The PDK used here is ASAP7 with modified .lib files: the timing, capacitance and power values were changed, while the .lef, .gds and wire RC files are unchanged. All results below are for the modified .lib, and differ from what the original PDK gives.

===== config.mk =====
export PLATFORM = asap7
export DESIGN_NAME = bus_arbiter_flat
export DESIGN_NICKNAME = d
export VERILOG_FILES = /design/src/rtl/bus_pkg.sv /design/src/rtl/bus_arbiter_if.sv /design/src/rtl/bus_arbiter_rr_picker.sv /design/src/rtl/bus_arbiter.sv /design/src/flat_wrapper.sv
export SDC_FILE = /design/constraint.sdc
export NUM_CORES = 1
export LEC_CHECK = 0
export ABC_AREA = 1
export BC_NLDM_LIB_FILES = /design/modified/asap7sc7p5t_AO_RVT_FF_nldm_211120.lib /design/modified/asap7sc7p5t_INVBUF_RVT_FF_nldm_220122.lib /design/modified/asap7sc7p5t_OA_RVT_FF_nldm_211120.lib /design/modified/asap7sc7p5t_SIMPLE_RVT_FF_nldm_211120.lib /design/modified/asap7sc7p5t_SEQ_RVT_FF_nldm_220123.lib
export BUFFER_PORTS_ARGS = -buffer_cell BUFx4_ASAP7_75t_R
export CORE_MARGIN = 1.5
export CORE_UTILIZATION = 53
export CORNER = BC
export DETAILED_ROUTE_END_ITERATION = 10
export MAX_ROUTING_LAYER = M5
export PLACE_DENSITY = 0.79
export SLEW_MARGIN = 20
export SYNTH_ARGS = -nofsm -noshare
export SYNTH_HDL_FRONTEND = slang
export SYNTH_HIERARCHICAL = 1
export SYNTH_MINIMUM_KEEP_SIZE = 0
export SYNTH_SLANG_ARGS = --single-unit

===== constraint.sdc =====
# times in ps, capacitances in fF
create_clock -name clk -period 240 [get_ports clk]
set_input_delay 12 -clock clk [delete_from_list [all_inputs] [get_ports clk]]
set_output_delay 12 -clock clk [all_outputs]
set_load 5 [all_outputs]

===== src/rtl/bus_pkg.sv =====
// Shared definitions for the system bus arbiter family.
// Holds the arbiter state encoding, the bus width and the default sizing.
package bus_pkg;

    typedef enum logic {
        IDLE  = 1'b0,
        OWNED = 1'b1
    } arb_state_t;

    localparam int BUS_W         = 32;
    localparam int DEF_N_MASTERS = 4;
    localparam int DEF_TIMEOUT   = 16;

endpackage


===== src/rtl/bus_arbiter_if.sv =====
// Request/grant handshake between the bus masters and the central arbiter.
// The arbiter connects through the slave modport; the master side drives request/ready.
interface bus_arbiter_if
    import bus_pkg::*;
#(
    parameter int N_MASTERS = DEF_N_MASTERS,
    parameter int IDX_W     = $clog2(N_MASTERS)
);

    logic [N_MASTERS-1:0] request;
    logic                 ready;
    logic [N_MASTERS-1:0] grant;
    logic [IDX_W-1:0]     owner;
    logic                 bus_busy;
    logic                 bus_error;

    modport master (
        output request,
        output ready,
        input  grant,
        input  owner,
        input  bus_busy,
        input  bus_error
    );

    modport slave (
        input  request,
        input  ready,
        output grant,
        output owner,
        output bus_busy,
        output bus_error
    );

endinterface


===== src/rtl/bus_arbiter_rr_picker.sv =====
// Combinational round-robin picker: first set request bit searching upward from last+1.
// Kept generic so interrupt or DMA arbiters can share it.
module rr_picker
    import bus_pkg::*;
#(
    parameter int N     = DEF_N_MASTERS,
    parameter int IDX_W = $clog2(N)
) (
    input  logic [N-1:0]     request,
    input  logic [IDX_W-1:0] last,
    output logic [IDX_W-1:0] pick,
    output logic             valid
);

    // Walk offsets from farthest to nearest so the nearest requester is the last write.
    always_comb begin
        logic [IDX_W-1:0] cand;
        cand  = '0;
        pick  = '0;
        valid = 1'b0;
        for (int i = N; i >= 1; i--) begin
            cand = IDX_W'((int'(last) + i) % N);
            if (request[cand]) begin
                pick  = cand;
                valid = 1'b1;
            end
        end
    end

endmodule


===== src/rtl/bus_arbiter.sv =====
// Central round-robin arbiter for the shared system bus.
// Holds a grant until ready, withdrawal or watchdog abort, then rotates priority.
module bus_arbiter
    import bus_pkg::*;
#(
    parameter int N_MASTERS = DEF_N_MASTERS,
    parameter int IDX_W     = $clog2(N_MASTERS),
    parameter int TIMEOUT   = DEF_TIMEOUT,
    parameter int CNT_W     = $clog2(TIMEOUT)
) (
    input  logic          clk,
    input  logic          rst_n,
    bus_arbiter_if.slave  bus
);

    localparam logic [N_MASTERS-1:0] GRANT_ONE = N_MASTERS'(1);
    localparam logic [CNT_W-1:0]     WD_LAST   = CNT_W'(TIMEOUT - 1);
    localparam logic [IDX_W-1:0]     LAST_RST  = IDX_W'(N_MASTERS - 1);

    arb_state_t           state_q, state_d;
    logic [N_MASTERS-1:0] grant_q, grant_d;
    logic [IDX_W-1:0]     owner_q, owner_d;
    logic [IDX_W-1:0]     last_q, last_d;
    logic [CNT_W-1:0]     wd_q, wd_d;
    logic                 err_q, err_d;

    logic [IDX_W-1:0]     pick;
    logic                 pick_valid;

    logic                 owner_req;
    logic                 wd_expired;

    rr_picker #(
        .N     (N_MASTERS),
        .IDX_W (IDX_W)
    ) u_picker (
        .request (bus.request),
        .last    (last_q),
        .pick    (pick),
        .valid   (pick_valid)
    );

    assign owner_req  = bus.request[owner_q];
    assign wd_expired = (wd_q == WD_LAST);

    always_ff @(posedge clk or negedge rst_n) begin
        if (!rst_n) begin
            state_q <= IDLE;
            grant_q <= '0;
            owner_q <= '0;
            last_q  <= LAST_RST;
            wd_q    <= '0;
            err_q   <= 1'b0;
        end else begin
            state_q <= state_d;
            grant_q <= grant_d;
            owner_q <= owner_d;
            last_q  <= last_d;
            wd_q    <= wd_d;
            err_q   <= err_d;
        end
    end

    always_comb begin
        state_d = state_q;
        grant_d = grant_q;
        owner_d = owner_q;
        last_d  = last_q;
        wd_d    = wd_q;
        err_d   = 1'b0;
        case (state_q)
            IDLE: begin
                if (pick_valid) begin
                    state_d = OWNED;
                    grant_d = GRANT_ONE << pick;
                    owner_d = pick;
                    wd_d    = '0;
                end
            end
            OWNED: begin
                // ready beats withdrawal beats watchdog; only a pure timeout flags an error.
                if (bus.ready || !owner_req || wd_expired) begin
                    state_d = IDLE;
                    grant_d = '0;
                    last_d  = owner_q;
                    wd_d    = '0;
                    err_d   = !bus.ready && owner_req && wd_expired;
                end else if (wd_q != '1) begin
                    wd_d = wd_q + CNT_W'(1);
                end
            end
            default: begin
                state_d = IDLE;
                grant_d = '0;
            end
        endcase
    end

    assign bus.grant     = grant_q;
    assign bus.owner     = owner_q;
    assign bus.bus_busy  = (state_q == OWNED);
    assign bus.bus_error = err_q;

endmodule


===== src/flat_wrapper.sv =====
// flat-port wrapper written by rule: the top's interface ports become plain ports
module bus_arbiter_flat import bus_pkg::*;
#(
    parameter int N_MASTERS = DEF_N_MASTERS,
    parameter int IDX_W     = $clog2(N_MASTERS),
    parameter int TIMEOUT   = DEF_TIMEOUT,
    parameter int CNT_W     = $clog2(TIMEOUT)
)
  (clk, rst_n, bus_request, bus_ready, bus_grant, bus_owner, bus_bus_busy, bus_bus_error);
  bus_arbiter_if #(.N_MASTERS(N_MASTERS), .IDX_W(IDX_W)) bus_i ();
  input  logic clk;
  input  logic rst_n;
  input wire logic [$bits(bus_i.request)-1:0] bus_request;
  input wire logic [$bits(bus_i.ready)-1:0] bus_ready;
  output wire logic [$bits(bus_i.grant)-1:0] bus_grant;
  output wire logic [$bits(bus_i.owner)-1:0] bus_owner;
  output wire logic [$bits(bus_i.bus_busy)-1:0] bus_bus_busy;
  output wire logic [$bits(bus_i.bus_error)-1:0] bus_bus_error;
  assign bus_i.request = bus_request;
  assign bus_i.ready = bus_ready;
  assign bus_grant = bus_i.grant;
  assign bus_owner = bus_i.owner;
  assign bus_bus_busy = bus_i.bus_busy;
  assign bus_bus_error = bus_i.bus_error;
  bus_arbiter #(.N_MASTERS(N_MASTERS), .IDX_W(IDX_W), .TIMEOUT(TIMEOUT), .CNT_W(CNT_W)) u_core (.clk(clk), .rst_n(rst_n), .bus(bus_i));
endmodule

===== asap7_excerpts/config.mk =====
# Some lines of asap7/config.mk
# The design's config.mk overrides what is set with ?=.
export DONT_USE_CELLS          = *x1p*_ASAP7* *xp*_ASAP7*
export DONT_USE_CELLS          += SDF* ICG*
export IO_PLACER_H             ?= M4
export IO_PLACER_V             ?= M5
export MIN_ROUTING_LAYER       ?= M2
export MIN_CLK_ROUTING_LAYER   ?= M4
export MAX_ROUTING_LAYER       ?= M7

===== asap7_excerpts/tech.lef =====
# Some lines of asap7/lef/asap7_tech_1x_201209.lef
LAYER M2
  TYPE ROUTING ;
  DIRECTION HORIZONTAL ;
  WIDTH 0.018 ;
  PITCH 0.045 0.036 ;
END M2
LAYER M3
  TYPE ROUTING ;
  DIRECTION VERTICAL ;
  PITCH 0.036 ;
  WIDTH 0.018 ;
END M3
LAYER M4
  TYPE ROUTING ;
  DIRECTION HORIZONTAL ;
  PITCH 0.048 ;
  WIDTH 0.024 ;
END M4
LAYER M5
  TYPE ROUTING ;
  DIRECTION VERTICAL ;
  PITCH 0.048 ;
  WIDTH 0.024 ;
END M5
LAYER M6
  TYPE ROUTING ;
  DIRECTION HORIZONTAL ;
  PITCH 0.064 ;
  WIDTH 0.032 ;
END M6
LAYER M7
  TYPE ROUTING ;
  DIRECTION VERTICAL ;
  PITCH 0.064 ;
  WIDTH 0.032 ;
  TYPE ROUTING ;
  DIRECTION VERTICAL ;
END M7
# Some lines of asap7/lef/asap7sc7p5t_28_R_1x_220121a.lef
SITE asap7sc7p5t
  CLASS CORE ;
  SIZE 0.054 BY 0.270 ;
END asap7sc7p5t

===== asap7_excerpts/setRC.tcl =====
# Some lines of asap7/setRC.tcl
# Resistance in kohm and capacitance in fF, per um of wire. Final timing uses extracted values instead.
set_layer_rc -layer M2 -resistance 4.62311E-02 -capacitance 1.84542E-01
set_layer_rc -layer M3 -resistance 3.63251E-02 -capacitance 1.53955E-01
set_layer_rc -layer M4 -resistance 2.03083E-02 -capacitance 1.89434E-01
set_layer_rc -layer M5 -resistance 1.93005E-02 -capacitance 1.71593E-01
set_layer_rc -layer M6 -resistance 1.18619E-02 -capacitance 1.76146E-01
set_layer_rc -layer M7 -resistance 1.25311E-02 -capacitance 1.47030E-01
set_wire_rc -signal -resistance 3.23151E-02 -capacitance 1.73323E-01
set_wire_rc -clock -resistance 5.13971E-02 -capacitance 1.44549E-01

===== asap7_excerpts/modified/cells.lib =====
/* modified .lib (not the original values) */
/* An excerpt, not the whole library; the values are the modified ones that the flow read. Cells:
   for some kinds of gate, the type with the most instances after synthesis of the first run. It
   also covers part of the worst setup path after layout of the first run. Some of that path's arcs
   have their delay table, with only the index points near the path's slews and loads. The other
   tables are samples, cut to their first index points. All files have the units and conditions of
   the first. Other cells, attributes and tables are omitted. */
/* /design/modified/asap7sc7p5t_AO_RVT_FF_nldm_211120.lib (modified) */
library (asap7sc7p5t_AO_RVT_FF_nldm_211120) {
  delay_model : table_lookup;
  capacitive_load_unit (1,ff);
  leakage_power_unit : "1pW";
  time_unit : "1ps";
  voltage_unit : "1V";
  nom_voltage : 0.77;
  lu_table_template (delay_template_7x7_x1) {
    variable_1 : input_net_transition;
    variable_2 : total_output_net_capacitance;
  }
  cell (AO21x1_ASAP7_75t_R) {
    area : 0.08748;
    leakage_power () {
      value : 76.274;
    }
    pin (Y) {
      direction : output;
      function : "(A1 * A2) + (B)";
      max_capacitance : 46.08;
      timing () {
        related_pin : "A1";
        timing_sense : positive_unate;
        timing_type : combinational;
        cell_rise (delay_template_7x7_x1) {
          index_1 ("5, 10");
          index_2 ("0.72, 1.44, 2.88");
          values ( \
            "12.4286, 14.7214, 18.8281", \
            "13.3135, 15.6101, 19.7114" \
          );
        }
      }
    }
    pin (A1) {
      direction : input;
      capacitance : 0.595208;
      rise_capacitance : 0.595208;
      fall_capacitance : 0.587133;
    }
    pin (A2) {
      direction : input;
      capacitance : 0.608806;
      rise_capacitance : 0.608806;
      fall_capacitance : 0.608641;
    }
    pin (B) {
      direction : input;
      capacitance : 0.609084;
      rise_capacitance : 0.601745;
      fall_capacitance : 0.609084;
    }
  }
}
/* /design/modified/asap7sc7p5t_INVBUF_RVT_FF_nldm_220122.lib (modified) */
library (asap7sc7p5t_INVBUF_RVT_FF_nldm_211120) {
  lu_table_template (delay_template_7x7_x1) {
    variable_1 : input_net_transition;
    variable_2 : total_output_net_capacitance;
  }
  cell (BUFx12f_ASAP7_75t_R) {
    area : 0.26244;
    leakage_power () {
      value : 339.209;
    }
    pin (Y) {
      direction : output;
      function : "A";
      max_capacitance : 368.64;
    }
    pin (A) {
      direction : input;
      capacitance : 2.73184;
      rise_capacitance : 2.73184;
      fall_capacitance : 2.72676;
    }
  }
  cell (BUFx6f_ASAP7_75t_R) {
    area : 0.1458;
    pin (Y) {
      direction : output;
      function : "A";
      max_capacitance : 184.32;
      timing () {
        related_pin : "A";
        timing_sense : positive_unate;
        timing_type : combinational;
        cell_fall (delay_template_7x7_x1) {
          index_1 ("5, 10, 20");
          index_2 ("5.76, 11.52, 23.04");
          values ( \
            "13.6918, 16.5147, 21.5225", \
            "15.4336, 18.2774, 23.275", \
            "18.6272, 21.4189, 26.4137" \
          );
        }
      }
    }
    pin (A) {
      direction : input;
      capacitance : 1.39982;
      rise_capacitance : 1.39982;
      fall_capacitance : 1.3961;
    }
  }
  cell (CKINVDCx16_ASAP7_75t_R) {
    area : 0.4374;
    pin (Y) {
      direction : output;
      function : "!A";
      max_capacitance : 737.28;
      timing () {
        related_pin : "A";
        timing_sense : negative_unate;
        timing_type : combinational;
        cell_rise (delay_template_7x7_x1) {
          index_1 ("5, 10, 20");
          index_2 ("11.52, 23.04, 46.08");
          values ( \
            "8.22628, 11.3448, 17.2846", \
            "10.1866, 13.4832, 19.5273", \
            "12.9903, 17.2029, 23.8588" \
          );
        }
      }
    }
    pin (A) {
      direction : input;
      capacitance : 9.7141;
      rise_capacitance : 9.7141;
      fall_capacitance : 9.71364;
    }
  }
  cell (INVx1_ASAP7_75t_R) {
    area : 0.04374;
    leakage_power () {
      value : 24.7883;
    }
    pin (Y) {
      direction : output;
      function : "!A";
      max_capacitance : 46.08;
    }
    pin (A) {
      direction : input;
      capacitance : 0.629019;
      rise_capacitance : 0.628984;
      fall_capacitance : 0.629019;
    }
  }
  cell (INVx2_ASAP7_75t_R) {
    area : 0.05832;
    pin (Y) {
      direction : output;
      function : "!A";
      max_capacitance : 92.16;
      timing () {
        related_pin : "A";
        timing_sense : negative_unate;
        timing_type : combinational;
        cell_rise (delay_template_7x7_x1) {
          index_1 ("5, 10, 20");
          index_2 ("1.44, 2.88, 5.76");
          values ( \
            "6.60307, 9.22741, 14.4499", \
            "8.47456, 11.5145, 16.646", \
            "11.1496, 15.2049, 21.3825" \
          );
        }
      }
    }
    pin (A) {
      direction : input;
      capacitance : 1.21481;
      rise_capacitance : 1.21393;
      fall_capacitance : 1.21481;
    }
  }
}
/* /design/modified/asap7sc7p5t_SIMPLE_RVT_FF_nldm_211120.lib (modified) */
library (asap7sc7p5t_SIMPLE_RVT_FF_nldm_250407) {
  lu_table_template (delay_template_7x7) {
    variable_1 : input_net_transition;
    variable_2 : total_output_net_capacitance;
  }
  power_lut_template (power_template_7x7) {
    variable_1 : input_transition_time;
    variable_2 : total_output_net_capacitance;
  }
  cell (AND3x1_ASAP7_75t_R) {
    area : 0.08748;
    cell_leakage_power : 45.1376;
    leakage_power () {
      value : 45.1376;
    }
    pin (Y) {
      direction : output;
      function : "(A * B * C)";
      max_capacitance : 46.08;
      timing () {
        related_pin : "A";
        timing_sense : positive_unate;
        timing_type : combinational;
        cell_rise (delay_template_7x7) {
          index_1 ("5, 10, 20");
          index_2 ("0.72, 1.44, 2.88");
          values ( \
            "28.7016, 33.3663, 41.3316", \
            "30.9897, 35.6285, 43.5815", \
            "35.5254, 40.1885, 48.1666" \
          );
        }
      }
    }
    pin (A) {
      direction : input;
      capacitance : 0.503058;
      rise_capacitance : 0.502365;
      fall_capacitance : 0.503058;
    }
    pin (B) {
      direction : input;
      capacitance : 0.471584;
      rise_capacitance : 0.471584;
      fall_capacitance : 0.462983;
    }
    pin (C) {
      direction : input;
      capacitance : 0.496971;
      rise_capacitance : 0.496971;
      fall_capacitance : 0.487778;
    }
  }
  cell (NAND2x1_ASAP7_75t_R) {
    area : 0.08748;
    cell_leakage_power : 67.181;
    leakage_power () {
      value : 67.181;
    }
    pin (Y) {
      direction : output;
      function : "(!A) + (!B)";
      max_capacitance : 46.08;
      timing () {
        related_pin : "A";
        timing_sense : negative_unate;
        timing_type : combinational;
        cell_rise (delay_template_7x7) {
          index_1 ("5, 10, 20");
          index_2 ("0.72, 1.44, 2.88");
          values ( \
            "7.91004, 9.95234, 13.9223", \
            "9.58186, 11.6364, 15.6333", \
            "12.5402, 14.9847, 19.1393" \
          );
        }
      }
      internal_power () {
        related_pin : "B";
        rise_power (power_template_7x7) {
          index_1 ("5, 10");
          index_2 ("0.72, 1.44");
          values ( \
            "0.261582, 0.285994", \
            "0.238578, 0.259758" \
          );
        }
      }
    }
    pin (A) {
      direction : input;
      capacitance : 1.08977;
      rise_capacitance : 1.08977;
      fall_capacitance : 1.05576;
    }
    pin (B) {
      direction : input;
      capacitance : 1.09136;
      rise_capacitance : 1.08973;
      fall_capacitance : 1.09136;
    }
  }
  cell (NOR2x1_ASAP7_75t_R) {
    area : 0.08748;
    cell_leakage_power : 48.1665;
    leakage_power () {
      value : 48.1665;
    }
    pin (Y) {
      direction : output;
      function : "(!A * !B)";
      max_capacitance : 46.08;
      internal_power () {
        related_pin : "B";
        rise_power (power_template_7x7) {
          index_1 ("5, 10, 20");
          index_2 ("0.72, 1.44");
          values ( \
            "0.670194, 0.685682", \
            "0.652973, 0.665818", \
            "0.649931, 0.656448" \
          );
        }
      }
    }
    pin (A) {
      direction : input;
      capacitance : 0.926024;
      rise_capacitance : 0.894838;
      fall_capacitance : 0.926024;
    }
    pin (B) {
      direction : input;
      capacitance : 0.938561;
      rise_capacitance : 0.938561;
      fall_capacitance : 0.936895;
    }
  }
  cell (NOR2x2_ASAP7_75t_R) {
    area : 0.1458;
    pin (Y) {
      direction : output;
      function : "(!A * !B)";
      max_capacitance : 92.16;
      timing () {
        related_pin : "A";
        timing_sense : negative_unate;
        timing_type : combinational;
        cell_fall (delay_template_7x7) {
          index_1 ("10, 20");
          index_2 ("1.44, 2.88, 5.76");
          values ( \
            "8.36219, 10.1619, 13.6096", \
            "10.6084, 12.8898, 16.719" \
          );
        }
      }
      timing () {
        related_pin : "B";
        timing_sense : negative_unate;
        timing_type : combinational;
        cell_rise (delay_template_7x7) {
          index_1 ("10, 20");
          index_2 ("2.88, 5.76, 11.52");
          values ( \
            "9.48371, 13.2701, 20.6966", \
            "11.9177, 16.3746, 23.8392" \
          );
        }
      }
    }
    pin (A) {
      direction : input;
      capacitance : 1.79206;
      rise_capacitance : 1.73296;
      fall_capacitance : 1.79206;
    }
    pin (B) {
      direction : input;
      capacitance : 1.89259;
      rise_capacitance : 1.89259;
      fall_capacitance : 1.88901;
    }
  }
  cell (OR4x1_ASAP7_75t_R) {
    area : 0.10206;
    cell_leakage_power : 49.8518;
    leakage_power () {
      value : 49.8518;
    }
    pin (Y) {
      direction : output;
      function : "(A) + (B) + (C) + (D)";
      max_capacitance : 46.08;
      timing () {
        related_pin : "A";
        timing_sense : positive_unate;
        timing_type : combinational;
        cell_rise (delay_template_7x7) {
          index_1 ("5, 10, 20");
          index_2 ("0.72, 1.44");
          values ( \
            "9.76703, 11.7837", \
            "11.1626, 13.1816", \
            "13.0863, 15.1456" \
          );
        }
      }
    }
    pin (A) {
      direction : input;
      capacitance : 0.624084;
      rise_capacitance : 0.624084;
      fall_capacitance : 0.622611;
    }
    pin (B) {
      direction : input;
      capacitance : 0.582963;
      rise_capacitance : 0.572037;
      fall_capacitance : 0.582963;
    }
    pin (C) {
      direction : input;
      capacitance : 0.581717;
      rise_capacitance : 0.569683;
      fall_capacitance : 0.581717;
    }
    pin (D) {
      direction : input;
      capacitance : 0.598921;
      rise_capacitance : 0.585836;
      fall_capacitance : 0.598921;
    }
  }
  cell (TIEHIx1_ASAP7_75t_R) {
    area : 0.04374;
    cell_leakage_power : 0.78701;
    leakage_power () {
      value : 0.78701;
    }
    pin (H) {
      direction : output;
      function : "1";
    }
  }
  cell (XOR2x2_ASAP7_75t_R) {
    area : 0.16038;
    cell_leakage_power : 141.948;
    leakage_power () {
      value : 141.948;
    }
    pin (Y) {
      direction : output;
      function : "(A * !B) + (!A * B)";
      max_capacitance : 92.16;
      timing () {
        related_pin : "A";
        timing_sense : non_unate;
        timing_type : combinational;
        cell_rise (delay_template_7x7) {
          index_1 ("5, 10, 20");
          index_2 ("1.44, 2.88, 5.76");
          values ( \
            "37.084, 41.2344, 48.2995", \
            "39.4396, 43.5966, 50.6603", \
            "43.5364, 47.6969, 54.765" \
          );
        }
      }
    }
    pin (A) {
      direction : input;
      capacitance : 0.906202;
      rise_capacitance : 0.836034;
      fall_capacitance : 0.906202;
    }
    pin (B) {
      direction : input;
      capacitance : 0.984383;
      rise_capacitance : 0.984383;
      fall_capacitance : 0.978432;
    }
  }
}
/* /design/modified/asap7sc7p5t_SEQ_RVT_FF_nldm_220123.lib (modified) */
library (asap7sc7p5t_SEQ_RVT_FF_nldm_220123) {
  lu_table_template (delay_template_7x7) {
    variable_1 : input_net_transition;
    variable_2 : total_output_net_capacitance;
  }
  power_lut_template (passive_power_template_7x1) {
    variable_1 : input_transition_time;
  }
  cell (DFFASRHQNx1_ASAP7_75t_R) {
    area : 0.37908;
    leakage_power () {
      value : 165.884;
    }
    pin (QN) {
      direction : output;
      function : "IQN";
      max_capacitance : 46.08;
      timing () {
        related_pin : "CLK";
        timing_sense : non_unate;
        timing_type : rising_edge;
        cell_rise (delay_template_7x7) {
          index_1 ("10, 20");
          index_2 ("0.72, 1.44, 2.88, 5.76");
          values ( \
            "44.997, 49.1412, 55.9651, 67.286", \
            "48.1652, 52.3098, 59.1331, 70.4575" \
          );
        }
      }
    }
    pin (CLK) {
      direction : input;
      capacitance : 0.543404;
      rise_capacitance : 0.543404;
      fall_capacitance : 0.543195;
      internal_power () {
        when : "(!D * !RESETN * !SETN * !QN)";
        rise_power (passive_power_template_7x1) {
          index_1 ("5, 10, 20");
          values ( \
            "0.47499, 0.468117, 0.46146" \
          );
        }
      }
    }
    pin (D) {
      direction : input;
      capacitance : 0.673303;
      rise_capacitance : 0.673303;
      fall_capacitance : 0.670152;
    }
    pin (RESETN) {
      direction : input;
      capacitance : 0.867142;
      rise_capacitance : 0.867142;
      fall_capacitance : 0.864327;
    }
    pin (SETN) {
      direction : input;
      capacitance : 1.25762;
      rise_capacitance : 1.25508;
      fall_capacitance : 1.25762;
    }
    ff (IQN,IQNN) {
      clear : "!SETN";
      clocked_on : "CLK";
      next_state : "!D";
      preset : "!RESETN";
    }
  }
}

(results with the modified .lib)
# Word-level counts from Yosys, hierarchy flattened
# Index checks and enable logic that the tools add are counted.
dict set report totals {
  in_bits 7
  out_inout_bits 8
  reg_bits 14
  elab_cells 63
}
dict set report classes {
  n_addsub 5
  n_eq_ne 5
  n_reduce_logical 10
  shift 1
  bitwise_logic 1
  n_mux 30
  order_cmp 5
}
# op n
set ops {}
lappend ops {{$mux W4} 5}
lappend ops {{$pmux W4 S2} 2}
lappend ops {{$lt A2 B3 Y1 const B} 5}
lappend ops {{$mux W1} 13}
lappend ops {{$bmux W1 S2} 5}
lappend ops {{$mux W2} 4}
lappend ops {{$reduce_and A2 Y1} 4}
lappend ops {{$add A2 B1 Y2 const B} 2}
lappend ops {{$add A2 B2 Y2 const B} 2}
lappend ops {{$add A4 B1 Y4 const B} 1}
lappend ops {{$eq A4 B4 Y1 const B} 1}
lappend ops {{$ne A4 B4 Y1 const B} 1}
lappend ops {{$shl A1 B2 Y4 const A} 1}
lappend ops {{$ne A3 B3 Y1 const B} 1}
lappend ops {{$logic_and A1 B1 Y1} 2}
lappend ops {{$logic_not A1 Y1} 2}
lappend ops {{$logic_or A1 B1 Y1} 2}
lappend ops {{$ne A2 B1 Y1 const B} 1}
lappend ops {{$ne A2 B2 Y1 const B} 1}
lappend ops {{$pmux W1 S2} 1}
lappend ops {{$not A1 Y1} 1}

# Depth between registers and ports, before layout
# Gate-level depths: netlist of the first run.
dict set report depth {
  depth_word 10
  depth_mapped 14
  depth_no_buf 13
}

# By module
# Netlist of the first run, hierarchy kept.
# mod seq_area_each_um2 cells_each instances area_each_um2
set modules_own_cells {}
lappend modules_own_cells {bus_arbiter 5.307 89 1 11.999}
lappend modules_own_cells {rr_picker 0.000 59 1 6.576}

# Worst setup path after synthesis of the first run
# Ideal clock, no wire load.
dict set report synth_timing {
  path_kind {register -> register}
  start {register u_core.last_q[1]}
  end {register u_core.grant_q[2], in the netlist u_core/bus.grant[2]}
  t_arrival_ps 241.5
  n_path_buf 0
  synth_period_minus_slack_ps 258.9
  path_stages_with_launch 14
  required_ps 222.6
  path_slack_ps -18.9
  setup_time_ps 17.4
  cell_sequence {DFFASRHQNx1 -> INVx1 -> INVx3 -> NOR2x1 -> NOR2x2 -> NOR2x2 -> NOR2x2 -> INVx2 -> NOR3x1 -> NOR2x2 -> INVx1 -> AND3x1 -> NOR2x1 -> NOR2x1}
}
dict set report synth_between {
  elab_chain_len 10
  word_cells_on_any_way 25
  cone_classes {add/sub: 4; eq/ne: 1; shift: 1; mux: 18; reduce/logical: 1}
}
# item line
set synth_rtl {}
lappend synth_rtl {{from (decl)} bus_arbiter.sv:23} ;# logic [IDX_W-1:0] last_q, last_d;
lappend synth_rtl {{from (signal assigned)} bus_arbiter.sv:58} ;# last_q <= last_d;
lappend synth_rtl {{$add A2 B1 Y2} bus_arbiter_rr_picker.sv:22} ;# cand = IDX_W'((int'(last) + i) % N);
lappend synth_rtl {{$bmux W1 S2} bus_arbiter_rr_picker.sv:23} ;# if (request[cand]) begin
lappend synth_rtl {{$mux W1 (not written as such)} bus_arbiter_rr_picker.sv:23}
lappend synth_rtl {{$mux W2 (3 in a row)} bus_arbiter_rr_picker.sv:23}
lappend synth_rtl {{$mux W2 (*)} bus_arbiter_rr_picker.sv:23}
lappend synth_rtl {{via u_core.pick[0]} bus_arbiter.sv:27} ;# logic [IDX_W-1:0] pick;
lappend synth_rtl {{$shl A1 B2 Y4 (*)} bus_arbiter.sv:75} ;# grant_d = GRANT_ONE << pick;
lappend synth_rtl {{$mux W4 (*)} bus_arbiter.sv:73} ;# if (pick_valid) begin
lappend synth_rtl {{$pmux W4 S2 (*)} bus_arbiter.sv:71} ;# case (state_q)
lappend synth_rtl {{to (signal assigned)} bus_arbiter.sv:56} ;# grant_q <= grant_d;
lappend synth_rtl {{to (decl)} bus_arbiter.sv:21} ;# logic [N_MASTERS-1:0] grant_q, grant_d;
# Mark *: on every way through the listed nets, which the timed path passes. The rest lies on a longest branch. The select of a mux whose other input is x is not followed.
# A chain may end at the register's enable or synchronous reset.

# Worst setup path in the final report of the first run
dict set report layout_timing {
  start {register u_core.last_q[0]}
  end {register u_core.grant_q[2], in the netlist u_core/bus.grant[2]}
}
# The elaborated chain is that of the path after synthesis.

# The excerpt's cells in the synthesized netlist of the first run
# cell_type n area_um2
set synth_cells_by_type {}
lappend synth_cells_by_type {NOR2x1 33 2.887}
lappend synth_cells_by_type {INVx1 23 1.006}
lappend synth_cells_by_type {NOR2x2 19 2.770}
lappend synth_cells_by_type {DFFASRHQNx1 14 5.307}
lappend synth_cells_by_type {NAND2x1 13 1.137}
lappend synth_cells_by_type {AO21x1 12 1.050}
lappend synth_cells_by_type {AND3x1 7 0.612}
lappend synth_cells_by_type {OR4x1 3 0.306}
lappend synth_cells_by_type {XOR2x2 2 0.321}
lappend synth_cells_by_type {CKINVDCx16 1 0.437}
lappend synth_cells_by_type {BUFx12f 1 0.262}
lappend synth_cells_by_type {BUFx6f 1 0.146}
lappend synth_cells_by_type {INVx2 1 0.058}
lappend synth_cells_by_type {TIEHIx1 1 0.044}
lappend synth_cells_by_type {{types not in the excerpt (7)} 17 2.231}
lappend synth_cells_by_type {total 148 18.575}

# Cell delays on the worst setup path of the routed design of the first run
# With extracted wires. A load is pins plus wire; the timer also models wire resistance, so a delay can differ from the table's value at that load.
dict set report layout_path_start {
  path_kind {register -> register}
  launch_clk_at_ps 31.8
}
# cell_type arc edges wire_delay_in_ps in_slew_ps load_fF arc_delay_ps
set layout_arcs {}
lappend layout_arcs {DFFASRHQNx1 {CLK -> QN} {rise -> rise} 0.0 18.0 2.05 54.5}
lappend layout_arcs {INVx2 {A -> Y} {rise -> fall} 0.2 26.4 2.28 12.6}
lappend layout_arcs {BUFx6f {A -> Y} {fall -> fall} 0.2 15.9 16.36 21.6}
lappend layout_arcs {CKINVDCx16 {A -> Y} {fall -> rise} 1.1 19.4 8.98 11.7}
lappend layout_arcs {NOR2x2 {A -> Y} {rise -> fall} 0.8 13.1 1.93 9.7}
lappend layout_arcs {NOR2x2 {B -> Y} {fall -> rise} 0.1 11.0 3.97 11.1}
lappend layout_arcs {NOR2x2 {A -> Y} {rise -> fall} 0.4 16.6 3.38 12.5}
lappend layout_arcs {NOR2x2 {A -> Y} {fall -> rise} 0.4 14.6 2.49 10.2}
lappend layout_arcs {INVx2 {A -> Y} {rise -> fall} 0.1 12.4 1.39 7.8}
lappend layout_arcs {NOR3x1 {B -> Y} {fall -> rise} 0.1 9.0 1.95 12.3}
lappend layout_arcs {NOR2x2 {B -> Y} {rise -> fall} 0.1 17.8 3.93 12.2}
lappend layout_arcs {INVx2 {A -> Y} {fall -> rise} 0.4 16.0 0.58 7.9}
lappend layout_arcs {AND3x1 {A -> Y} {rise -> rise} 0.0 8.5 1.15 33.0}
lappend layout_arcs {NOR2x1 {B -> Y} {rise -> fall} 0.1 21.0 0.99 9.8}
lappend layout_arcs {NOR2x1 {B -> Y} {fall -> rise} 0.1 13.1 0.92 8.4}
dict set report layout_path_end {
  t_arrival_ps 271.5
  required_ps 257.5
  path_slack_ps -14.0
}

(results with the modified .lib)
==> results of run 1 <==
-- repair_timing --
action,4_1_cts,5_1_grt
gates resized for setup,1,5
setup endpoints to repair,8,10
setup buffers,1,1
pin swaps,6,5
cloned,0,1
hold endpoints to repair,14,0
hold buffers,2,0
-- worst min-delay path: cells and delay by family --
family	cells	cell delay (ps)
AND/OR/NAND/NOR	2	17
buffers and inverters	1	15
AO/OA/AOI/OAI	1	9
-- Yosys cell counts --
cell type / number
INVx3: 1
CKINVDCx16: 1
BUFx12f: 1
XOR2x2: 2
NOR3x1: 6
DFFASRHQNx1: 14
BUFx3: 1
NAND2x1: 13
NOR2x1: 33
INVx8: 1
INVx1: 23
INVx4: 1
NOR2x2: 19
TIEHIx1: 1
OR4x1: 3
AND3x1: 7
BUFx6f: 1
NAND2x2: 2
AOI21x1: 5
AO21x1: 12
INVx2: 1
-- worst min-delay path by stage --
stage	start	end	slack, ps	cells past startpoint
3_5_place_dp	rst_n	u_core/bus.bus_error	19	1
6_report	bus_ready	u_core/bus.bus_error	6	4
3_3_place_gp	rst_n	u_core/bus.grant[3]	20	1
5_1_grt	bus_ready	u_core/bus.bus_error	5	4
4_1_cts	bus_ready	u_core/bus.bus_error	5	4
2_1_floorplan	rst_n	u_core/last_q[0]	-18	0
-- sequential cells by signal, summed over array words and instances (netlist names) --
name                  cells
u_core/last_q             2
u_core/bus.bus_error      1
u_core/bus.grant          4
u_core/bus.bus_busy       1
u_core/wd_q               4
u_core/bus.owner          2
-- metrics by stage --
step	area, um^2	utilization [%]	total power, uW	worst slack, ps	TNS [ps]
2_1_floorplan	19.33	-	747.9	-1.193	-1.996
3_3_place_gp	22.25	66.67	831.0	-8.816	-20.22
3_5_place_dp	22.25	66.67	838.6	-10.41	-27.59
4_1_cts	22.82	68.37	892.5	-12.68	-44.70
5_1_grt	23.27	69.72	943.3	-23.82	-112.5
6_report	23.27	69.72	912.2	-14.00	-41.21
-- metal layers --
metal	routed length (um)	vias to the layer above	track usage [%]	share of wire, %
M3	162	48	11.22	52
M7	0	-	-	0
M2	113	666	10.07	37
M4	21	12	1.925	6.8
M5	11	0	1.337	3.6
M1	-	514	-	-
M6	0	0	-	0
-- power by group --
part           total, uW  switching, uW  internal, uW
logic                665            384           281
clock network       43.6           27.8          15.8
registers            204           34.7           169
total                912            446           466
-- cell families after synthesis --
family | synth area share (%)
compound gates | 8.791
xor+xnor | 1.727
buf+inv | 12.40
flops | 28.57
other cells | 0.2355
simple gates | 48.27
-- cell type report --
cell class	count	area (um^2)	area share, %
clock buffers	3	0.2187	0.9398
inverters	28	1.895	8.145
multi-input cells	102	11.33	48.68
flip-flops and latches	14	5.307	22.81
well taps	42	1.225	5.263
tie cells	14	0.6124	2.632
repair buffers	26	2.566	11.03
repair inverters	1	0.1166	0.5013
==> impl_metrics.yaml, run 1 <==
run_status:
  status: "finished with violations"
  failed_checks: "setup timing"
drt:
  total_wire_length_after_detailed_routing_um: 309
  num_vias: 1240
  vias_per_cell: 5.391
  first_pass_iters: 2
  detail_route.iter0.violations: 21
  route.antenna.remaining_nets: 0
  wl_per_cell_um: 1.343
  drcViolationCount: 0
timing:
  setup_viol: 5
  final-hold-violation-count: 0
  setup_repair_after_global_routing_missed_its_margin: "yes"
  fin_skew_ps: 2.033
  final_worst_slack_ps: -14.00
  worst_slew_pin_slew_ps: 73.81
  final_max_slew_viol_count: 0
  timing.max_slew.rel_slack_pct: 76.93
  whs_ps: 5.933
  layout_worst_path_cycle_share_pct: 105.8
  final.min_clock_period_ps: 254.0
  achievable-frequency_mhz: 3937
setup_path:
  worstPathCellList: "INVx2, BUFx6f, CKINVDCx16, NOR2x2, NOR2x2, NOR2x2, NOR2x2, INVx2, NOR3x1, NOR2x2, INVx2, AND3x1, NOR2x1, NOR2x1"
  arrival_ps: 272
  worst_r2r_endpoint: "u_core/bus.grant[2]"
  timing.critical_path.slowest_stage_cell: "DFFASRHQNx1"
  worstSetupEndpointType: "flip-flop"
  crit_path_start_kind: "flip-flop"
  timing.critical_path.to: "u_core/bus.grant[2]"
  reg2regPathDepth: 14
  worst-path-stages: 14
  path_buf_inv: 5
  kind_of_cell_adding_the_most_delay_to_the_critical_path: "simple AND/OR/NAND/NOR gates"
  cp_data_required_time_ps: 258
  ff2ff_setup_slack_ps: -14
  critical_path.most_common_cell: "NOR2x2"
  crit_path_max_fanout: 5
  crit_start: "u_core/last_q[0]"
  worstReg2RegStart: "u_core/last_q[0]"
  path_class: "reg2reg"
  max_stage_delay_ps: 54
final_layout:
  share_of_cells_above_drive_strength_1_pct: 37.23
  layout.cells.most_common_list: "NOR2x2, NOR2x1, INVx1"
  finalNetCount: 197
  num-fill-cells: 200
  layout.cells.non_filler: 230
  insertedDiodeCount: 0
  areaGrowthSynthToFinish_pct: 25.27
floorplanning:
  die_w_um: 8.920
  ports: 15
  area_of_the_die_um2: 79.57
  fp.dieH_um: 8.920
  std_cell_rows: 21
  core-area_um2: 33.37
  start_util_pct: 55.66
synth:
  yosysTopAreaCellShare_pct: 28.57
  synthesis.area_per_instance_um2: 0.1255
  synth.top_cells.by_area: "DFFASRHQNx1, NOR2x1, NOR2x2"
  synth_area_leader_cell: "DFFASRHQNx1"
  yosysWarnings: 34
  syn-cell-area_um2: 18.58
  postSynthRegisterBits: 14
  synth_instances: 148
  ys_seq_area_share_pct: 28.57
  ys_types: 21
clock_tree:
  cts.sink_count: 14
  clockRootBuffer: "BUFx2"
  worst_setup_hold_path_clk_slew_ps: 18
  insertion_delay_ps: 32
  htreeDepth: 1
  tritoncts: "done"
  cts_made_buffers: 3
  cts-root-to-sink-buffers: 2
run:
  max_cap_violations: 0
place:
  finalWeightedCongestion: 0.5253
  port_buffers: 14
  dp.cells: 222
  post-dp-hpwl_um: 256.1
global_routing:
  grt_start_max_net_pins: 15
  groute.usage.overall_pct: 6.630
  gr-total-overflow: 0
  via_count_of_the_first_global_routing_pass: 1264
  grt_first_pass_wirelength_um: 527
worst_hold_path:
  holdCritPathClass: "in2reg"
pwr:
  worst_ir_drop_vdd_v: 0.02019
  p_per_area_nw_per_um2: 39200
  static-leakage-power_uw: 0.01108
Power figures use the tool's default switching activity.
==> run 2, diff against run 1 <==
CORE_UTILIZATION = 52   (was 53)
SYNTH_HIERARCHICAL = unset   (was 1)
SYNTH_MINIMUM_KEEP_SIZE = unset   (was 0)
(results with the modified .lib)
==> impl_metrics.yaml, run 2 <==
floorplanning:
  fp.dieH_um: 8.734
  start_util_pct: 55.86
  area_of_the_die_um2: 76.28
  die_w_um: 8.734
  ports: 15
  std_cell_rows: 20
  core-area_um2: 30.62
timing:
  setup_viol: 0
  whs_ps: 1.470
  worst_slew_pin_slew_ps: 84.90
  final-hold-violation-count: 0
  layout_worst_path_cycle_share_pct: 95.21
  setup_tns_ps: 0
  fin_skew_ps: 2.416
  final_worst_slack_ps: 11.51
  setup_repair_after_global_routing_missed_its_margin: "no"
  achievable-frequency_mhz: 4376
  timing.max_slew.rel_slack_pct: 73.47
  final_max_slew_viol_count: 0
  final.min_clock_period_ps: 228.5
clock_tree:
  htreeDepth: 1
  cts_made_buffers: 3
  cts-root-to-sink-buffers: 2
  clockRootBuffer: "BUFx2"
  cts.sink_count: 14
  tritoncts: "done"
  worst_setup_hold_path_clk_slew_ps: 20
  insertion_delay_ps: 33
synth:
  yosysTopAreaCellShare_pct: 31.03
  yosysWarnings: 1
  synth_instances: 133
  dominant_combinational_cell_family_by_area_after_synthesis: "simple AND/OR/NAND/NOR gates"
  post_synth_xor_area_fraction_pct: 1.876
  synth_compound_area_share_pct: 13.81
  synth_area_leader_cell: "DFFASRHQNx1"
  postSynthRegisterBits: 14
  ys_types: 23
  synthesis.area_per_instance_um2: 0.1286
  async_set_or_reset_flop_fraction_in_the_synthesized_netlist_pct: 100.0
  synth_top_flop_cell: "DFFASRHQNx1"
  syn-cell-area_um2: 17.10
  synthAdderAreaFrac_pct: 0
  post_synth_most_frequent_cells: "NOR2x1, NAND2x1, DFFASRHQNx1, INVx1, NOR2x2"
  yosysMostFrequentCell: "NOR2x1"
  synth_simple_gate_area_share_pct: 43.65
  ys_seq_area_share_pct: 31.03
  synth.top_cells.by_area: "DFFASRHQNx1, NOR2x1, NAND2x1"
global_routing:
  groute.usage.overall_pct: 5.913
  grt_start_max_net_pins: 15
  via_count_of_the_first_global_routing_pass: 1052
  grt_first_pass_wirelength_um: 470
  gr-total-overflow: 0
final_layout:
  end_of_flow_core_utilization_pct: 68.05
  areaGrowthSynthToFinish_pct: 21.83
  most_common_cell_after_layout_fill_and_taps_aside: "NOR2x1"
  insertedDiodeCount: 0
  finalNetCount: 176
  layout.cells.most_common_list: "NOR2x1, NAND2x1"
  share_of_cells_above_drive_strength_1_pct: 28.57
setup_path:
  critical_path.most_common_cell: "NOR2x2"
  worst-path-stages: 11
  crit_path_max_fanout: 10
  path_class: "reg2reg"
  reg2regPathDepth: 11
  worstPathCellList: "BUFx6f, INVx11, NOR2x2, NOR2x2, NOR2x2, INVx3, NOR2x2, NOR2x2, NOR2x2, NOR2x2, AO31x2"
  worstSetupEndpointType: "flip-flop"
  cp_data_required_time_ps: 259
  crit_start: "u_core.last_q[0]"
  worstReg2RegStart: "u_core.last_q[0]"
  path_buf_inv: 3
  kind_of_cell_adding_the_most_delay_to_the_critical_path: "simple AND/OR/NAND/NOR gates"
  max_stage_delay_ps: 53
  arrival_ps: 247
  crit_path_start_kind: "flip-flop"
  timing.critical_path.slowest_stage_cell: "DFFASRHQNx1"
worst_hold_path:
  holdCritPathClass: "in2reg"
  hold_start: "bus_ready"
  min_delay_path_depth: 4
drt:
  num_vias: 1125
  drcViolationCount: 0
  first_pass_iters: 2
  wl_per_cell_um: 1.293
  route.antenna.remaining_nets: 0
  total_wire_length_after_detailed_routing_um: 269
  detail_route.iter0.violations: 12
  vias_per_cell: 5.409
run_status:
  status: "complete, no violations"
pwr:
  total_power_uw: 742.7
  worst_ir_drop_vdd_v: 0.01603
  static-leakage-power_uw: 0.009292
  p_per_area_nw_per_um2: 35650
place:
  post-dp-hpwl_um: 225.9
  pre_cts_ws_ps: 12.91
  finalWeightedCongestion: 0.5408
  port_buffers: 14
run:
  max_cap_violations: 0
[run 2: changes by cell type in the layout (fill, tap and decap cells not counted), sizes merged, moves of 2 or more]
cell | previous run | this run
OR4 | 3 | 1
AND3 | 7 | 1
AOI21 | 5 | 8
AO32 | 0 | 3
NOR2 | 52 | 45
AO21 | 12 | 7
AO31 | 0 | 2
NAND2 | 15 | 20
BUF | 29 | 25
INV | 28 | 20
[run 2: report_power, final]
part	internal (uW)	total [uW]	switching, uW
Clock	25.0	55.0	30.0
Combinational	197	500	303
Sequential	153	188	35.5
[run 2: routing by layer]
metal  wire (um)  up-vias  GRT usage (%)  part of all wire, %
M1             -      466              -                    -
M2           106      609          10.14                   39
M3           137       39          9.230                   51
M4            18       11          1.639                  6.7
M5             7        0          1.020                  2.6
M6             0        0              -                    0
M7             0        -              -                    0
[run 2: timing repair]
action / 4_1_cts / 5_1_grt
endpoints found under the setup margin: 0 / 2
setup buffers: 0 / 2
hold endpoints to repair: 14 / 0
hold buffers: 2 / 0
resized for setup: 0 / 0
[run 2: layout make-up]
cell class	count	area, um^2
multi-input combinational	95	10.15
fill	174	9.783
sequential	14	5.307
timing repair buffer	21	2.129
tap	40	1.166
inverter	20	1.137
tie	14	0.6124
clock buffer	4	0.3353
[run 2: worst paths after layout]
check	to	slack [ps]
hold reg to reg	u_core.bus.grant[3]	60
min in group asynchronous	u_core.wd_q[0]	7
hold / removal	u_core.bus.bus_error	1
max in group asynchronous	u_core.last_q[1]	201
setup reg to reg	u_core.bus.grant[0]	12
setup / recovery	u_core.bus.grant[0]	12
[run 2: kinds of logic after synthesis]
group	after synthesis
and+or+nand+nor	73
buffers and inverters	23
AOI/OAI and AO/OA	20
DFF	14
xor gates and xnor gates	2
other	1
[run 2: worst register-to-register path, delay by kind of cell (launching register included)]
| kind | cells | stage delay [ps] |
|---|---|---|
| AO/OA/AOI/OAI | 1 | 18 |
| buffers and inverters | 3 | 46 |
| flip-flops | 1 | 53 |
| AND/OR/NAND/NOR | 7 | 98 |
[run 2: stage by stage]
| stage | cells | cell area (um^2) |
|---|---|---|
| 2_1_floorplan | 146 | 17.67 |
| 3_3_place_gp | 200 | 20.12 |
| 3_5_place_dp | 200 | 20.12 |
| 4_1_cts | 206 | 20.60 |
| 5_1_grt | 208 | 20.83 |
| 6_report | 208 | 20.83 |
==> run 3, diff against run 2 <==
RECOVER_POWER = 100   (was unset)
(results with the modified .lib)
==> impl_metrics.yaml, run 3 (same netlist as run 2, synthesis figures left out) <==
run_status:
  status: "complete, no violations"
final_layout:
  num-fill-cells: 178
  layout.cells.most_common_list: "NOR2x1, NAND2x1, INVx1"
  most_common_cell_after_layout_fill_and_taps_aside: "NOR2x1"
  finalNetCount: 176
  multi_input_area_um2: 10.15
  share_of_cells_above_drive_strength_1_pct: 26.79
  end_of_flow_core_utilization_pct: 67.86
  areaGrowthSynthToFinish_pct: 21.49
  regArea_um2: 5.307
  insertedDiodeCount: 0
timing:
  final_max_slew_viol_count: 0
  timing.max_slew.rel_slack_pct: 74.81
  fin_skew_ps: 2.435
  final_worst_slack_ps: 9.911
  achievable-frequency_mhz: 4346
  layout_worst_path_cycle_share_pct: 95.87
  setup_viol: 0
  setup_tns_ps: 0
  worst_slew_pin_slew_ps: 80.60
  setup_repair_after_global_routing_missed_its_margin: "no"
  final-hold-violation-count: 0
  final.min_clock_period_ps: 230.1
global_routing:
  global_route.peak_usage_layer: "M2"
  grt_start_max_net_pins: 15
  via_count_of_the_first_global_routing_pass: 1052
  globalRoutem3Util_pct: 9.230
  gr-total-overflow: 0
  grt_first_pass_wirelength_um: 470
  grt.m4_usage_pct: 1.639
  grt.m2_usage_pct: 10.14
  groute.usage.overall_pct: 5.913
setup_path:
  worst_r2r_endpoint: "u_core.bus.grant[0]"
  worstSetupEndpointType: "flip-flop"
  worstPathCellList: "BUFx6f, INVx11, NOR2x2, NOR2x2, NOR2x2, INVx3, NOR2x2, NOR2x2, NOR2x2, NOR2x2, AO31x2"
  ff2ff_setup_slack_ps: 10
  critical_path.most_common_cell: "NOR2x2"
  worstReg2RegStart: "u_core.last_q[0]"
  max_stage_delay_ps: 53
  cp_data_required_time_ps: 259
  reg2regPathDepth: 11
  timing.critical_path.slowest_stage_cell: "DFFASRHQNx1"
  crit_path_start_kind: "flip-flop"
  arrival_ps: 249
  path_class: "reg2reg"
  crit_path_max_fanout: 10
clock_tree:
  tritoncts: "done"
  insertion_delay_ps: 33
  clockRootBuffer: "BUFx2"
  worst_setup_hold_path_clk_slew_ps: 20
  cts.sink_count: 14
  cts_made_buffers: 3
  cts-root-to-sink-buffers: 2
  post_cts_resize_count: 0
  htreeDepth: 1
drt:
  drcViolationCount: 0
  m2_routed_wirelength_after_detailed_routing_um: 107
  first_pass_iters: 2
  num_vias: 1127
  total_wire_length_after_detailed_routing_um: 269
  detailroute.wirelength.m4_um: 18
  m3_wire_len_um: 137
  route.antenna.remaining_nets: 0
  wl_per_cell_um: 1.293
  vias_per_cell: 5.418
  detail_route.iter0.violations: 18
worst_hold_path:
  timing.hold.worst_endpoint: "u_core.bus.bus_error"
  holdCritPathClass: "in2reg"
  min_delay_path_depth: 4
  hold_start: "bus_ready"
floorplanning:
  core-area_um2: 30.62
  die_w_um: 8.734
  area_of_the_die_um2: 76.28
  std_cell_rows: 20
  fp.dieH_um: 8.734
  start_util_pct: 55.86
  ports: 15
pwr:
  worst_ir_drop_vdd_v: 0.01588
  total_power_uw: 738.0
  p_per_area_nw_per_um2: 35520
  static-leakage-power_uw: 0.009243
place:
  port_buffers: 14
  finalWeightedCongestion: 0.5408
  pre_cts_ws_ps: 12.91
  post-dp-hpwl_um: 225.9
run:
  max_cap_violations: 0
run 3: metal layers:
layer | share of wire (%) | vias up
M7 | 0 | -
M6 | 0 | 0
M5 | 2.6 | 0
M4 | 6.7 | 11
M3 | 51 | 39
M2 | 40 | 611
M1 | - | 466
run 3: cell type report:
type                    count  area share, %
repair buffers             21          10.18
flip-flops and latches     14          25.54
well taps                  40          5.614
tie cells                  14          2.947
clock buffers               4          1.614
multi-input cells          95          48.84
inverters                  20          5.263
run 3: stage by stage:
step / instance area [um^2] / hold WS, ps / instances
final: 20.78 / 1.474 / 208
after global routing: 20.78 / 1.487 / 208
after CTS: 20.60 / 1.158 / 206
after detailed placement: 20.12 / 19.40 / 200
after global placement: 20.12 / 19.08 / 200
after floorplan: 17.67 / -18.18 / 146
run 3: worst max path at each step:
stage,start,end,slack (ps)
4_1_cts,u_core.last_q[0],u_core.bus.grant[0],10
3_3_place_gp,u_core.last_q[0],u_core.bus.grant[3],17
5_1_grt,u_core.last_q[0],u_core.bus.grant[0],1
3_5_place_dp,u_core.last_q[0],u_core.bus.grant[0],13
6_report,u_core.last_q[0],u_core.bus.grant[0],10
2_1_floorplan,u_core.bus.owner[0],u_core.bus.grant[0],20
run 3: critical path: cells and delay by family (launching register included):
kind,cells,cell delay [ps]
buffers and inverters,3,45
DFF,1,53
AOI/OAI and AO/OA,1,18
and+or+nand+nor,7,95
run 3: repair_timing:
action                                 CTS  global route
endpoints found under the hold margin   14             0
hold buffers                             2             0
setup endpoints to repair                0             2
setup buffers                            0             2
run 3: power breakdown:
part	leakage (uW)	total [uW]	switching [uW]	internal [uW]
Combinational	0.00780	497	302	195
Sequential	0.00131	186	33.4	153
Clock	0.000141	55.0	30.0	25.0
Total	0.00924	738	366	372
